--- src/rtl/spare_pkg.sv ---
// Shared constants and decoded-entry layout for the spare-candidate consumer.
package spare_pkg;

    localparam logic [1:0] S1 = 2'b01;
    localparam logic [1:0] S2 = 2'b10;
    localparam logic [1:0] S3 = 2'b11;

    localparam int unsigned TOTAL_S12 = 70;
    localparam int unsigned TOTAL_S3  = 210;

    localparam int unsigned ERR_POPCNT = 0;
    localparam int unsigned ERR_ORDER  = 1;
    localparam int unsigned ERR_RLSS   = 2;
    localparam int unsigned ERR_OVF    = 3;

    localparam int unsigned IDX_W   = 3;
    localparam int unsigned ROW_W   = 2;
    localparam int unsigned ENTRY_W = 4 * IDX_W + ROW_W;
    localparam int unsigned CNT_W   = 8;
    localparam int unsigned ERR_W   = 4;

    // Field order doubles as the enumeration-order key {i,j,k,p,row}.
    typedef struct packed {
        logic [IDX_W-1:0] i;
        logic [IDX_W-1:0] j;
        logic [IDX_W-1:0] k;
        logic [IDX_W-1:0] p;
        logic [ROW_W-1:0] row;
    } cand_t;

endpackage

--- src/rtl/spare_cand_fifo.sv ---
// Synchronous FIFO holding decoded candidates; push while full succeeds only with a pop.
module spare_cand_fifo #(
    parameter int unsigned DEPTH = 4,
    parameter int unsigned WIDTH = 14
) (
    input  logic             clk,
    input  logic             rst,
    input  logic             push,
    input  logic             pop,
    input  logic [WIDTH-1:0] din,
    output logic [WIDTH-1:0] dout,
    output logic             full,
    output logic             empty
);

    localparam int unsigned AW = $clog2(DEPTH);

    logic [WIDTH-1:0] mem [DEPTH];
    logic [AW:0]      wr_ptr;
    logic [AW:0]      rd_ptr;
    logic             wr_en;
    logic             rd_en;

    assign empty = (wr_ptr == rd_ptr);
    assign full  = (wr_ptr[AW] != rd_ptr[AW]) && (wr_ptr[AW-1:0] == rd_ptr[AW-1:0]);
    assign rd_en = pop && !empty;
    assign wr_en = push && (!full || rd_en);
    assign dout  = mem[rd_ptr[AW-1:0]];

    always_ff @(posedge clk) begin
        if (rst) begin
            wr_ptr <= '0;
            rd_ptr <= '0;
        end else begin
            if (wr_en) wr_ptr <= wr_ptr + (AW+1)'(1);
            if (rd_en) rd_ptr <= rd_ptr + (AW+1)'(1);
        end
    end

    // Storage carries no reset; empty pointers mask stale contents.
    always_ff @(posedge clk) begin
        if (wr_en) mem[wr_ptr[AW-1:0]] <= din;
    end

endmodule

--- src/rtl/spare_signal_decoder.sv ---
// Decodes DSSS/RLSS candidates, checks format and enumeration order, counts to the
// expected total and buffers decoded entries for a backpressuring consumer.
module spare_signal_decoder
    import spare_pkg::*;
#(
    parameter int unsigned FIFO_DEPTH = 4
) (
    input  logic              clk,
    input  logic              rst,
    input  logic [1:0]        spare_struct_type,
    input  logic [7:0]        DSSS,
    input  logic [3:0]        RLSS,
    input  logic              out_ready,
    output logic              out_valid,
    output logic [IDX_W-1:0]  idx_i,
    output logic [IDX_W-1:0]  idx_j,
    output logic [IDX_W-1:0]  idx_k,
    output logic [IDX_W-1:0]  idx_p,
    output logic [ROW_W-1:0]  row_idx,
    output logic [CNT_W-1:0]  cand_count,
    output logic              done,
    output logic [ERR_W-1:0]  err
);

    localparam logic [1:0] ST_IDLE = 2'd0;
    localparam logic [1:0] ST_RUN  = 2'd1;
    localparam logic [1:0] ST_DONE = 2'd2;

    logic [1:0]         state, state_nxt;
    logic [1:0]         mode, mode_nxt;
    cand_t              prev_key, prev_key_nxt;
    logic [CNT_W-1:0]   count_nxt;
    logic [ERR_W-1:0]   err_nxt;
    logic               done_nxt;
    logic [CNT_W-1:0]   total;

    logic               cand;
    cand_t              dec;
    logic [3:0]         nset;
    logic               rlss_bad;
    logic               fifo_full;
    logic               fifo_empty;
    logic               pop;
    cand_t              head;

    assign cand = (spare_struct_type != 2'b00) && (DSSS != 8'h00);
    assign pop  = !fifo_empty && out_ready;

    // First four set bits from the MSB; nset doubles as the popcount.
    always_comb begin
        dec.i = '0;
        dec.j = '0;
        dec.k = '0;
        dec.p = '0;
        nset  = '0;
        for (int b = 7; b >= 0; b--) begin
            if (DSSS[b]) begin
                case (nset)
                    4'd0:    dec.i = IDX_W'(b);
                    4'd1:    dec.j = IDX_W'(b);
                    4'd2:    dec.k = IDX_W'(b);
                    4'd3:    dec.p = IDX_W'(b);
                    default: ;
                endcase
                nset = nset + 4'd1;
            end
        end
    end

    always_comb begin
        dec.row  = '0;
        rlss_bad = 1'b0;
        if (spare_struct_type == S3) begin
            if      (RLSS[3]) dec.row = 2'd3;
            else if (RLSS[2]) dec.row = 2'd2;
            else if (RLSS[1]) dec.row = 2'd1;
            rlss_bad = !((RLSS == 4'b1000) || (RLSS == 4'b0100) || (RLSS == 4'b0010));
        end else begin
            rlss_bad = (RLSS != 4'b0000);
        end
    end

    always_comb begin
        state_nxt    = state;
        mode_nxt     = mode;
        prev_key_nxt = prev_key;
        count_nxt    = cand_count;
        err_nxt      = err;
        done_nxt     = done;
        total        = CNT_W'(TOTAL_S12);
        if (cand) begin
            if (state == ST_IDLE) begin
                mode_nxt = spare_struct_type;
            end else begin
                if (spare_struct_type != mode) err_nxt[ERR_ORDER] = 1'b1;
                if (dec >= prev_key)           err_nxt[ERR_ORDER] = 1'b1;
            end
            if (state == ST_DONE)              err_nxt[ERR_ORDER]  = 1'b1;
            if (nset != 4'd4)                  err_nxt[ERR_POPCNT] = 1'b1;
            if (rlss_bad)                      err_nxt[ERR_RLSS]   = 1'b1;
            if (fifo_full && !pop)             err_nxt[ERR_OVF]    = 1'b1;
            prev_key_nxt = dec;
            if (cand_count != '1) count_nxt = cand_count + CNT_W'(1);
            if (mode_nxt == S3) total = CNT_W'(TOTAL_S3);
            if (state != ST_DONE) begin
                state_nxt = (count_nxt == total) ? ST_DONE : ST_RUN;
            end
        end
        done_nxt = (state_nxt == ST_DONE);
    end

    always_ff @(posedge clk) begin
        if (rst) begin
            state      <= ST_IDLE;
            mode       <= 2'b00;
            prev_key   <= '0;
            cand_count <= '0;
            err        <= '0;
            done       <= 1'b0;
        end else begin
            state      <= state_nxt;
            mode       <= mode_nxt;
            prev_key   <= prev_key_nxt;
            cand_count <= count_nxt;
            err        <= err_nxt;
            done       <= done_nxt;
        end
    end

    spare_cand_fifo #(
        .DEPTH (FIFO_DEPTH),
        .WIDTH (ENTRY_W)
    ) u_fifo (
        .clk   (clk),
        .rst   (rst),
        .push  (cand),
        .pop   (pop),
        .din   (dec),
        .dout  (head),
        .full  (fifo_full),
        .empty (fifo_empty)
    );

    assign out_valid = !fifo_empty;
    assign idx_i     = fifo_empty ? '0 : head.i;
    assign idx_j     = fifo_empty ? '0 : head.j;
    assign idx_k     = fifo_empty ? '0 : head.k;
    assign idx_p     = fifo_empty ? '0 : head.p;
    assign row_idx   = fifo_empty ? '0 : head.row;

endmodule

--- config.mk ---
export PLATFORM = ihp-sg13g2
export DESIGN_NAME = spare_signal_decoder
export DESIGN_NICKNAME = d
export VERILOG_FILES = /design/src/rtl/spare_pkg.sv /design/src/rtl/spare_cand_fifo.sv /design/src/rtl/spare_signal_decoder.sv
export SDC_FILE = /design/constraint.sdc
export NUM_CORES = 1
export LEC_CHECK = 0
export BUFFER_PORTS_ARGS = -buffer_cell sg13g2_buf_2
export CAP_MARGIN = 30
export CORE_ASPECT_RATIO = 0.8
export CORE_MARGIN = 25
export CORE_UTILIZATION = 60
export CTS_CLUSTER_DIAMETER = 120
export CTS_CLUSTER_SIZE = 7
export DETAILED_ROUTE_END_ITERATION = 10
export HOLD_SLACK_MARGIN = 0.08
export PLACE_DENSITY = 0.82
export SYNTH_ARGS = -nofsm -noshare
export SYNTH_HDL_FRONTEND = slang
export SYNTH_SLANG_ARGS = --single-unit
--- constraint.sdc ---
create_clock -name clk -period 2.28 [get_ports clk]
set_input_delay 0.228 -clock clk [delete_from_list [all_inputs] [get_ports clk]]
set_output_delay 0.228 -clock clk [all_outputs]
set_load 0.01 [all_outputs]
; ---- After elaboration in Yosys (flattened, before gate mapping)
; Memories as Yosys holds them, arrays and structs flattened. A register that Yosys moved wholly into a read port is not among the register bits.
; Index checks and enable logic that the tools add are counted.
[word_totals]
word_cells = 164
n_memories = 1
input_bits = 17
latch_bits = 0
mem_bits_rw = 56
romBits = 0
out_inout_bits = 28
regBits = 37
[memory_table]
columns = name, words, word_bits, rd, rd_clocked_by_memory_dff, wr, line
row1 = u_fifo.mem, 4, 14, 1, 1, 1, spare_cand_fifo.sv:18  ; logic [WIDTH-1:0] mem [DEPTH];
[op_classes]
div = 0
bitwise = 0
n_mul = 0
magnitude_cmp = 1
add_sub_neg = 10
reduce_logical = 29
mux = 71
eq_ne = 37
n_shift = 0
[ops]
columns = cell, n
row1 = $mux W3, 33
row2 = $mux W12, 7
row3 = $eq A4 B2 Y1 const B, 15
row4 = $mux W8, 4
row5 = $add A4 B1 Y4 const B, 7
row6 = $eq A4 B1 Y1 const B, 7
row7 = $logic_not A4 Y1, 7
row8 = $mux W4, 7
row9 = $mux W2, 11
row10 = $ge A14 B14 Y1, 1
row11 = $mux W1, 9
row12 = $add A8 B1 Y8 const B, 1
row13 = $eq A2 B2 Y1 const B, 4
row14 = $eq A8 B8 Y1, 1
row15 = $ne A8 B8 Y1 const B, 1
row16 = $reduce_bool A8 Y1, 1
row17 = $add A3 B1 Y3 const B, 2
row18 = $logic_and A1 B1 Y1, 6
row19 = $reduce_and A2 Y1, 3
row20 = $eq A4 B3 Y1 const B, 1
row21 = $eq A4 B4 Y1 const B, 1
row22 = $logic_not A1 Y1, 4
row23 = $ne A4 B3 Y1 const B, 1
row24 = $reduce_bool A4 Y1, 1
row25 = other kinds (11), 13

; ---- Longest topological paths before layout
; Gate-level depths: netlist of run 1.
[logic_depth]
ltp_word = 20
ltp_mapped = 14
depth_no_buf = 11

; ---- Modules after synthesis
; A second synthesis of run 1 with hierarchy kept.
[unflattened]
hier_cells = 573
hier_area_um2 = 10098.6
[by_module_without_submodules]
columns = module, area_per_inst_um2, seq_area_each_um2, cells_each, n_inst
row1 = spare_cand_fifo, 5269.0, 3135.3, 182, 1
row2 = spare_signal_decoder, 4829.6, 1518.7, 391, 1

; ---- Worst setup path after synthesis of run 1
; OpenSTA, ideal clock, no wires.
[synth_path]
path_type = input port to flip-flop
from = input DSSS[3]
to = register err[1]
n_path_buf = 3
required_time_ns = 2.142
slack_ns = 0.498
path_stages = 14
arrival_time_ns = 1.644
setup_time_ns = 0.138
cell_sequence = buf_8 -> or2_1 -> buf_2 -> o21ai_1 -> a21o_1 -> and3_1 -> and3_1 -> buf_8 -> a21oi_2 -> o21ai_1 -> a221oi_1 -> nor3_2 -> a21oi_1 -> a221oi_1
[synth_between]
elab_chain_len = 12
elab_cells_between_ends = 41
classes_between = add/sub (2) / order compare (1) / eq/ne (9) / mux (22) / reduce/logical (7)
[synth_lines]
columns = item, line
row1 = "start, declared", spare_signal_decoder.sv:11  ; input logic [7:0] DSSS,
row2 = $mux W4, spare_signal_decoder.sv:57  ; if (DSSS[b]) begin
row3 = "$add A4 B1 Y4, or another cell as far along", spare_signal_decoder.sv:65  ; nset = nset + 4'd1;
row4 = $mux W4 / $mux W3 (equally long branches), "spare_signal_decoder.sv:57, spare_signal_decoder.sv:58"
row5 = "$add A4 B1 Y4, or another cell as far along", spare_signal_decoder.sv:65
row6 = $mux W4 / $mux W3 (equally long branches), "spare_signal_decoder.sv:57, spare_signal_decoder.sv:58"
row7 = "$eq A4 B2 Y1, or another cell as far along", spare_signal_decoder.sv:58  ; case (nset)
row8 = $mux W3, spare_signal_decoder.sv:58
row9 = $mux W12, spare_signal_decoder.sv:57
row10 = $ge A14 B14 Y1, spare_signal_decoder.sv:96  ; if (dec >= prev_key) err_nxt[ERR_ORDER] = 1'b1;
row11 = $mux W1, spare_signal_decoder.sv:96
row12 = $mux W1, spare_signal_decoder.sv:92  ; if (state == ST_IDLE) begin
row13 = $mux W1, spare_signal_decoder.sv:98  ; if (state == ST_DONE) err_nxt[ERR_ORDER] = 1'b1;
row14 = "end signal, assigned", spare_signal_decoder.sv:125  ; err <= err_nxt;
row15 = "end, declared", spare_signal_decoder.sv:22  ; output logic [ERR_W-1:0] err
; Parallel ways exist; a longest one is shown, timed or not. The select of a mux whose other input is x is not followed.
; A chain may end at the register's enable or synchronous reset.

; ---- Worst setup path in the final report of run 1
[layout_path]
from = input DSSS[4]
to = register err[1]
[layout_between]
elab_chain_len = 14
elab_cells_between_ends = 52
classes_between = add/sub (3) / order compare (1) / eq/ne (12) / mux (28) / reduce/logical (8)
[layout_lines]
columns = item, line
row1 = $mux W4, spare_signal_decoder.sv:57
row2 = "$add A4 B1 Y4, or another cell as far along", spare_signal_decoder.sv:65
row3 = $mux W4 / $mux W3 (equally long branches), "spare_signal_decoder.sv:57, spare_signal_decoder.sv:58"
row4 = "$add A4 B1 Y4, or another cell as far along", spare_signal_decoder.sv:65
row5 = $mux W4 / $mux W3 (equally long branches), "spare_signal_decoder.sv:57, spare_signal_decoder.sv:58"
row6 = "$add A4 B1 Y4, or another cell as far along", spare_signal_decoder.sv:65
row7 = $mux W4 / $mux W3 (equally long branches), "spare_signal_decoder.sv:57, spare_signal_decoder.sv:58"
row8 = "$eq A4 B2 Y1, or another cell as far along", spare_signal_decoder.sv:58
row9 = $mux W3, spare_signal_decoder.sv:58
row10 = $mux W12, spare_signal_decoder.sv:57
row11 = $ge A14 B14 Y1, spare_signal_decoder.sv:96
row12 = $mux W1, spare_signal_decoder.sv:96
row13 = $mux W1, spare_signal_decoder.sv:92
row14 = $mux W1, spare_signal_decoder.sv:98
; Parallel ways exist; a longest one is shown, timed or not. The select of a mux whose other input is x is not followed.

==> out/results.tsv, run 1 <==
stage	metric	value	unit
timing	fin_crit_sh	84.6	%
timing	fin_tns_setup	0	ps
min_path	min_path_type	primary input to register	
cts	cts_tree	done	
cts	hold_buffers	0	
status	status	finished with violations	
pwr	p_leak	357	nW
timing	drv_fanout	1	
worst_setup_path	slowest_delay	240	ps
worst_setup_path	cp_data_required_time	2420	ps
drt	wire_per_inst	24.6	µm
global_route	first_global_vias	4893	
worst_setup_path	slowest_stage	nand4_1	
cts	cts_resized	0	
logic_synthesis	synth_area_leaders	dfrbpq_1, o21ai_1, nand2_1	
worst_setup_path	worstPathArrival	2070	ps
drt	wl_metal4	865	µm
floorplan	core.rowCount	30	
global_route	overflow	0	
logic_synthesis	ys_ff_latch	95	
cts	clkTransAtPathRegs	30	ps
drt	drtIter0Drc	456	
floorplan	die_w	195	µm
logic_synthesis	synth_common_cells	dfrbpq_1, nand2_1, o21ai_1, nor2_1, a21oi_1	
timing	skew	6.28	ps
cts	cts_buffers	17	
logic_synthesis	ys_types	34	
floorplan	die_y	166	µm
pwr	vdd_drop_max	3.67	mV
finish	fin_nets	804	
worst_setup_path	critical_path_class	primary input to register	
worst_setup_path	critPathMaxFanout	8	
cts	clock_latency	290	ps
finish	drive_gt1_share	8.91	%
placement	numPortBuffers	44	
drt	metal2_length	10200	µm
logic_synthesis	synth_ff_type	dfrbpq_1	
worst_setup_path	crit_family	buffers and inverters	
timing	max_freq	519	MHz
worst_setup_path	path_depth	15	
floorplan	dieArea	32500	µm²
global_route	grt_max_degree	17	
logic_synthesis	synth_top_area_share	45.8	%
drt	wl_metal3	8250	µm
timing	slew_headroom	83.1	%
timing	rsz0062_at_grt	false	
pwr	fin_total_pwr	5.43	mW
timing	whs	97.8	ps
cts	cts_setup_buffers	0	
run	max_cap_viol_count	0	
placement	hpwl	15100	µm
timing	period_minus_slack	1930	ps
global_route	grt_pass1_wl	31300	µm
status	violations	max-fanout violations	
drt	vias	4878	
cts	clockBufferDepth	2	
finish	n_antenna_cell	0	
drt	drc	0	
logic_synthesis	synth_area	10200	µm²
worst_setup_path	crit_top_cell	buf_1	
pwr	powerDensity	458	nW/µm²
worst_setup_path	cp_cell_sequence	buf_2 -> buf_1 -> buf_1 -> a21o_1 -> a21oi_1 -> o21ai_1 -> nand4_1 -> buf_1 -> inv_1 -> a221oi_1 -> nor2b_1 -> nor2_1 -> nor3_2 -> a21oi_1 -> a221oi_1	
floorplan	coreArea	16400	µm²
finish	area_growth	16.7	%
timing	timing_max_transition_violations_final	0	
global_route	track_usage	8.01	%
timing	worst_pin_slew	425	ps
worst_setup_path	path_buf_inv	5	
global_route	antenna_found_initial	0	
worst_setup_path	worstRegToRegCells	9	
drt	drtPass1Iterations	5	
floorplan	tap_cells	0	
drt	wl	19300	µm
placement	gp_congestion	0.506	
timing	hold_viol	0	
placement	detailed_place.area	11100	µm²
drt	viasPerCell	6.21	
cts	h-tree-depth	4	
timing	setup_viol	0	
logic_synthesis	avgSynthCellArea	16.0	µm²
logic_synthesis	yosysSeqAreaShare	45.8	%
logic_synthesis	synth_most_common_cell	dfrbpq_1	
cts	clock_sinks	95	
worst_setup_path	cp-end-kind	register	
finish	final_area	11900	µm²
logic_synthesis	netlist_instances	635	
floorplan	initial_core_util	61.8	%
finish	multi_input_comb_area	4890	µm²
min_path	min_path_cells	2	
logic_synthesis	synth_top_area_cell	dfrbpq_1	
drt	postRouteAntennaNets	0	
logic_synthesis	ys_warn_count	1	
cts	clockRootBuffer	buf_8	
worst_setup_path	worst_setup_path_start_kind	primary input	
finish	nFillCells	748	
floorplan	ios	45	
finish	seq_area	4650	µm²
[layer usage]
layer | global-route usage (%) | vias up | share of wire [%]
Metal5 | 0 | - | 0.098
Metal2 | 20.8 | 2205 | 53
Metal4 | 0.161 | 6 | 4.5
Metal1 | - | 2476 | -
Metal3 | 12.1 | 191 | 43
[stage by stage]
stage | utilization (%) | instances | setup slack [ps]
2_1_floorplan | - | 729 | 498
3_3_place_gp | 67.5 | 768 | 229
3_5_place_dp | 67.5 | 768 | 107
4_1_cts | 72.1 | 786 | 389
5_1_grt | 72.1 | 786 | 182
6_report | 72.1 | 786 | 352
[cell type report]
class	count	share of cell area [%]
Clock inverter	1	0.0459
Timing Repair Buffer	94	6.51
Clock buffer	17	6.32
Multi-Input combinational cell	467	41.3
Sequential cell	95	39.3
Inverter	17	0.781
Tie cell	95	5.82
[report_power, final]
| part | switching [mW] | internal, mW |
|---|---|---|
| Sequential | 0.162 | 2.77 |
| Combinational | 0.479 | 0.484 |
| Clock | 0.487 | 1.05 |
| Total | 1.13 | 4.30 |
[kinds of logic (layout without fill, tap and decap cells)]
| logic type | count (synthesis) | after routing | share of synthesized area [%] |
|---|---|---|---|
| flops | 95 | 95 | 45.8 |
| compound gates | 141 | 141 | 13.4 |
| xor+xnor | 23 | 23 | 3.29 |
| buf+inv | 72 | 129 | 5.93 |
| simple gates | 268 | 268 | 22.4 |
| other cells | 1 | 95 | 0.0715 |
| mux | 35 | 35 | 9.01 |
[path summary, 6_finish.rpt]
| check | from | end | slack [ps] |
|---|---|---|---|
| worst max-delay path | DSSS[4] | err[1]$_SDFFE_PP0P_ | 350 |
| worst min-delay path | rst | cand_count[3]$_SDFFE_PP0P_ | 100 |
| worst max register to register | u_fifo.wr_ptr[0]$_SDFFE_PP0P_ | u_fifo.mem[1][5]$_DFFE_PP_ | 720 |
| worst min register to register | u_fifo.mem[2][5]$_DFFE_PP_ | u_fifo.mem[2][5]$_DFFE_PP_ | 280 |
[layout by cell type, fill, tap and decap left out, drive strengths merged, types with 20 or more instances in the layout]
cell / n
dfrbpq: 95
nand2: 83
nor3: 20
o21ai: 76
a21oi: 43
nor2: 64
and2: 26
mux2: 21
tiehi: 95
buf: 111
[state kept, by name (all words and copies together), names as in the netlist, named ones only]
signal	count
u_fifo.wr_ptr	3
state	2
mode	2
u_fifo.mem	56
cand_count	8
err	4
done	1
prev_key	14
u_fifo.rd_ptr	3
No activity file was read; power rests on OpenSTA's default activity.
==> run 2: changes to the inputs <==
clock period = 1.9 ns   (was 2.28 ns; I/O delays follow)
==> out/results.tsv, run 2 (synthesis gave the netlist of run 1 again) <==
stage	metric	value	unit	change
status	status	finished with violations		
status	violations	max-fanout violations		
finish	nFillCells	746		-0.27%
worst_setup_path	worstPathArrival	1810	ps	-260 ps
timing	hold_viol	0		unchanged
placement	numPortBuffers	44		unchanged
run	max_cap_viol_count	0		unchanged
min_path	min_path_cells	3		+1
worst_setup_path	r2r_start	u_fifo.wr_ptr[0]$_SDFFE_PP0P_		
drt	wl	19800	µm	+2.7%
floorplan	die_y	166	µm	unchanged
pwr	powerDensity	543	nW/µm²	+19%
finish	area_growth	19.1	%	
finish	final_cell_mix	dfrbpq_1, tiehi, nand2_1		
global_route	first_global_vias	4920		+0.55%
placement	gp_congestion	0.489		-3.3%
worst_setup_path	r2r_slack	460	ps	-260 ps
finish	n_antenna_cell	0		unchanged
drt	wire_per_inst	24.5	µm	-0.43%
timing	period_minus_slack	1660	ps	
timing	worst_pin_slew	377	ps	-47.4 ps
min_path	worstHoldStart	spare_struct_type[1]		
cts	clockBufferDepth	2		unchanged
drt	postRouteAntennaNets	0		unchanged
finish	largest_reg_flops	56		unchanged
worst_setup_path	worstRegToRegCells	7		-2
cts	cts_resized	0		unchanged
worst_setup_path	cp_data_required_time	2050	ps	-370 ps
placement	detailed_place.area	11300	µm²	+2.1%
timing	skew	9.31	ps	+3.04 ps
timing	slew_headroom	85.0	%	+1.9 points
timing	fin_crit_sh	87.2	%	
worst_setup_path	critical_path_class	primary input to register		
floorplan	core.rowCount	30		unchanged
cts	cts_buffers	17		unchanged
cts	h-tree-depth	4		unchanged
floorplan	ios	45		unchanged
global_route	grt_pass1_wl	31900	µm	+1.9%
timing	max_freq	603	MHz	
cts	clkTransAtPathRegs	30	ps	about the same
drt	drtPass1Iterations	5		unchanged
min_path	hold_end	mode[1]$_SDFFE_PP0P_		
worst_setup_path	worst_setup_path_start_kind	primary input		
worst_setup_path	r2r_end	u_fifo.mem[2][3]$_DFFE_PP_		
floorplan	initial_core_util	61.8	%	unchanged
floorplan	dieArea	32500	µm²	unchanged
drt	drtIter0Drc	405		-11%
timing	whs	130	ps	+32.5 ps
global_route	antenna_found_initial	0		unchanged
min_path	min_path_type	primary input to register		
global_route	track_usage	8.22	%	+0.21 points
cts	clockRootBuffer	buf_8		
pwr	p_leak	349	nW	-2.3%
drt	vias	4915		+0.76%
floorplan	die_w	195	µm	unchanged
placement	hpwl	15500	µm	+2.5%
floorplan	coreArea	16400	µm²	unchanged
floorplan	tap_cells	0		unchanged
cts	clock_sinks	95		unchanged
pwr	fin_total_pwr	6.57	mW	+21%
timing	timing_max_transition_violations_final	0		unchanged
finish	drive_gt1_share	9.62	%	+0.71 points
timing	rsz0062_at_grt	false		
cts	cts_tree	done		
cts	clock_latency	300	ps	about the same
timing	drv_fanout	1		unchanged
drt	viasPerCell	6.06		-2.3%
finish	final_area	12100	µm²	+2.1%
timing	setup_viol	0		unchanged
global_route	overflow	0		unchanged
drt	drc	0		unchanged
finish	fin_nets	829		+3.1%
worst_setup_path	cp-end-kind	register		
global_route	grt_max_degree	17		unchanged
pwr	vdd_drop_max	4.51	mV	+23%
worst_setup_path	critPathMaxFanout	8		unchanged
## run 2: changes by cell type in the layout (fill, tap and decap cells not counted)
cell / change
buf_4: +2
buf_8: +2
dlygate4sd3_1: +1
buf_1: +16
buf_2: +4
## run 2: worst max-delay path by stage
stage / start / end / slack [ps] / cells after the start
2_1_floorplan: DSSS[3] / err[1]$_SDFFE_PP0P_ / 160 / 14
3_3_place_gp: DSSS[5] / err[1]$_SDFFE_PP0P_ / 60 / 12
3_5_place_dp: DSSS[5] / err[1]$_SDFFE_PP0P_ / -20 / 12
4_1_cts: u_fifo.wr_ptr[0]$_SDFFE_PP0P_ / idx_k[1] / 240 / 5
5_1_grt: DSSS[4] / err[1]$_SDFFE_PP0P_ / 110 / 14
6_report: DSSS[4] / err[1]$_SDFFE_PP0P_ / 240 / 14
## run 2: repair_timing
item	in CTS	in global routing
setup buffers	0	0
hold buffers	1	0
endpoints found under the hold margin	3	0
## run 2: per-layer routing
| layer | routed length [µm] | global-route usage, % | vias up |
|---|---|---|---|
| Metal1 | - | - | 2525 |
| Metal2 | 10700 | 21.3 | 2223 |
| Metal3 | 8410 | 12.4 | 165 |
| Metal4 | 752 | 0.188 | 2 |
| Metal5 | 8 | 0 | - |
## run 2: worst max-delay path, cell delays in order
cell      delay (ps)
buf_2             80
buf_2            130
buf_2            110
a21o_1           120
a21oi_1           90
o21ai_1          110
nand4_1          230
buf_2            180
nand4_1           60
nor2b_1          120
nor2_1            60
nor3_2           100
a21oi_1           90
a221oi_1         130
## run 2: cell type report
| class | instances | area [µm²] | share of cell area, % |
|---|---|---|---|
| Multi-Input combinational cell | 467 | 4890 | 40.4 |
| Sequential cell | 95 | 4650 | 38.5 |
| Timing Repair Buffer | 119 | 1020 | 8.40 |
| Clock buffer | 17 | 749 | 6.19 |
| Tie cell | 95 | 689 | 5.70 |
| Inverter | 17 | 92.5 | 0.765 |
| Clock inverter | 1 | 5.44 | 0.0450 |
## run 2: metrics by stage
| stage | util (%) | instances | worst slack [ps] | TNS (ps) |
|---|---|---|---|---|
| 6_report | 73.6 | 811 | 243 | 0 |
| 5_1_grt | 73.6 | 811 | 109 | 0 |
| 2_1_floorplan | - | 729 | 156 | 0 |
| 3_5_place_dp | 68.9 | 792 | -18.0 | -18.0 |
| 3_3_place_gp | 68.9 | 792 | 57.5 | 0 |
| 4_1_cts | 73.6 | 811 | 242 | 0 |
## run 2: power breakdown
| part | internal (mW) | switching (mW) | total (mW) |
|---|---|---|---|
| Clock | 1.26 | 0.605 | 1.87 |
| Combinational | 0.601 | 0.585 | 1.19 |
| Sequential | 3.32 | 0.195 | 3.52 |
| Total | 5.18 | 1.38 | 6.57 |
==> run 3: changes to the inputs <==
PLACE_DENSITY = 0.83   (was 0.82)
==> out/results.tsv, run 3 (synthesis gave the netlist of run 1 again) <==
stage	metric	value	unit	change
status	status	finished with violations		
status	violations	max-fanout violations		
worst_setup_path	worstPathArrival	1890	ps	+80 ps
worst_setup_path	cp_data_required_time	2070	ps	+20 ps
timing	skew	9.60	ps	+0.284 ps
cts	clock_sinks	95		unchanged
cts	cts_tree	done		
global_route	antenna_found_initial	0		unchanged
worst_setup_path	critPathMaxFanout	7		-1
global_route	overflow	0		unchanged
timing	worst_pin_slew	452	ps	+75.0 ps
pwr	p_leak	350	nW	+0.32%
drt	metal2_length	11200	µm	+5.4%
drt	wl	20700	µm	+4.3%
worst_setup_path	slowest_stage	xnor2_1		
worst_setup_path	critical_path_class	primary input to register		
min_path	min_path_type	primary input to register		
timing	period_minus_slack	1720	ps	+65.2 ps
global_route	first_global_vias	4946		+0.53%
finish	final_cell_mix	dfrbpq_1, tiehi, nand2_1		
drt	postRouteAntennaNets	0		unchanged
floorplan	ios	45		unchanged
pwr	vdd_drop_max	15.7	mV	+250%
finish	n_antenna_cell	0		unchanged
pwr	powerDensity	546	nW/µm²	+0.52%
worst_setup_path	crit_start	DSSS[5]		
placement	gp_congestion	0.498		+1.7%
floorplan	tap_cells	0		unchanged
floorplan	dieArea	32500	µm²	unchanged
timing	timing_max_transition_violations_final	0		unchanged
worst_setup_path	cp-end-kind	register		
floorplan	core.rowCount	30		unchanged
drt	drtIter0Drc	492		+21%
cts	clockRootBuffer	buf_8		
worst_setup_path	cp_cell_sequence	buf_2 -> xnor2_1 -> xor2_1 -> and4_1 -> nor3_1 -> a221oi_1 -> o21ai_1 -> nand3_1 -> a221oi_1 -> nor3_2 -> o21ai_1 -> a221oi_1		
min_path	worstHoldStart	spare_struct_type[0]		
worst_setup_path	crit_family	compound AO/OA/AOI/OAI gates		
drt	viasPerCell	6.24		+2.9%
worst_setup_path	slowest_delay	210	ps	-20 ps
worst_setup_path	r2r_start	u_fifo.wr_ptr[0]$_SDFFE_PP0P_		
timing	rsz0062_at_grt	false		
worst_setup_path	crit_top_cell	a221oi_1		
floorplan	coreArea	16400	µm²	unchanged
drt	drtPass1Iterations	5		unchanged
cts	clkTransAtPathRegs	30	ps	about the same
cts	clockBufferDepth	2		unchanged
placement	hpwl	16300	µm	+4.8%
drt	wl_metal4	854	µm	+14%
timing	drv_fanout	1		unchanged
timing	hold_viol	0		unchanged
cts	h-tree-depth	4		unchanged
finish	area_growth	19.0	%	about the same
timing	fin_crit_sh	90.7	%	+3.4 points
floorplan	die_w	195	µm	unchanged
drt	top_layer	Metal4		
cts	cts_buffers	17		unchanged
worst_setup_path	worst_setup_path_start_kind	primary input		
global_route	grt_max_degree	17		unchanged
timing	max_freq	581	MHz	-3.8%
finish	fin_nets	827		-0.24%
timing	setup_viol	0		unchanged
cts	cts_resized	0		unchanged
cts	clock_latency	300	ps	about the same
placement	numPortBuffers	44		unchanged
timing	slew_headroom	82.0	%	-3.0 points
drt	wire_per_inst	25.6	µm	+4.5%
drt	drc	0		unchanged
drt	wl_metal3	8590	µm	+2.2%
floorplan	die_y	166	µm	unchanged
placement	placed_cells	790		-0.25%
pwr	fin_total_pwr	6.59	mW	+0.43%
global_route	track_usage	8.55	%	+0.33 points
finish	largest_reg_flops	56		unchanged
finish	fin_cells	809		-0.25%
floorplan	initial_core_util	61.8	%	unchanged
drt	vias	5045		+2.6%
global_route	grt_pass1_wl	33100	µm	+3.9%
worst_setup_path	path_buf_inv	1		-3
run	max_cap_viol_count	0		unchanged
finish	drive_gt1_share	9.64	%	+0.024 points
## run 3: area by class of cell
type / instances / area [µm²]
clock inverter: 1 / 5.44
multi-input combinational: 467 / 4890
timing repair buffer: 117 / 1010
sequential: 95 / 4650
fill: 719 / 4350
inverter: 17 / 92.5
tie: 95 / 689
clock buffer: 17 / 749
## run 3: through the flow
step	setup WS [ps]	TNS (ps)	instance area (µm²)	hold slack, ps	utilization [%]
floorplan	156	0	10800	262	-
global placement	44.7	0	11300	271	68.8
detailed placement	-70.5	-70.5	11300	277	68.8
CTS	228	0	12100	101	73.5
global route	63.8	0	12100	102	73.5
finish	178	0	12100	114	73.5
## run 3: path summary, 6_finish.rpt
path | endpoint | slack [ps] | cells after the start
setup / recovery | err[1]$_SDFFE_PP0P_ | 180 | 12
hold / removal | mode[0]$_SDFFE_PP0P_ | 110 | 3
setup reg to reg | u_fifo.mem[1][13]$_DFFE_PP_ | 430 | 9
hold reg to reg | u_fifo.mem[1][9]$_DFFE_PP_ | 280 | 2
## run 3: report_power, final
group | total [mW] | internal, mW | switching, mW
clock | 1.85 | 1.26 | 0.589
combinational | 1.21 | 0.609 | 0.605
sequential | 3.53 | 3.32 | 0.210
total | 6.59 | 5.19 | 1.40
## run 3: routing by layer
| metal | vias up | global-route usage [%] |
|---|---|---|
| Metal4 | 0 | 0.349 |
| Metal5 | - | 0 |
| Metal2 | 2353 | 22.5 |
| Metal3 | 169 | 12.5 |
| Metal1 | 2523 | - |
## run 3: timing repair
action / CTS / global route
setup buffers: 0 / 0
hold buffers: 1 / 0
endpoints found under the hold margin: 2 / 0
## run 3: tightest hold or removal path: stages
cell and delay (ps):
buf_2 80, nand3_1 40, a21oi_1 50
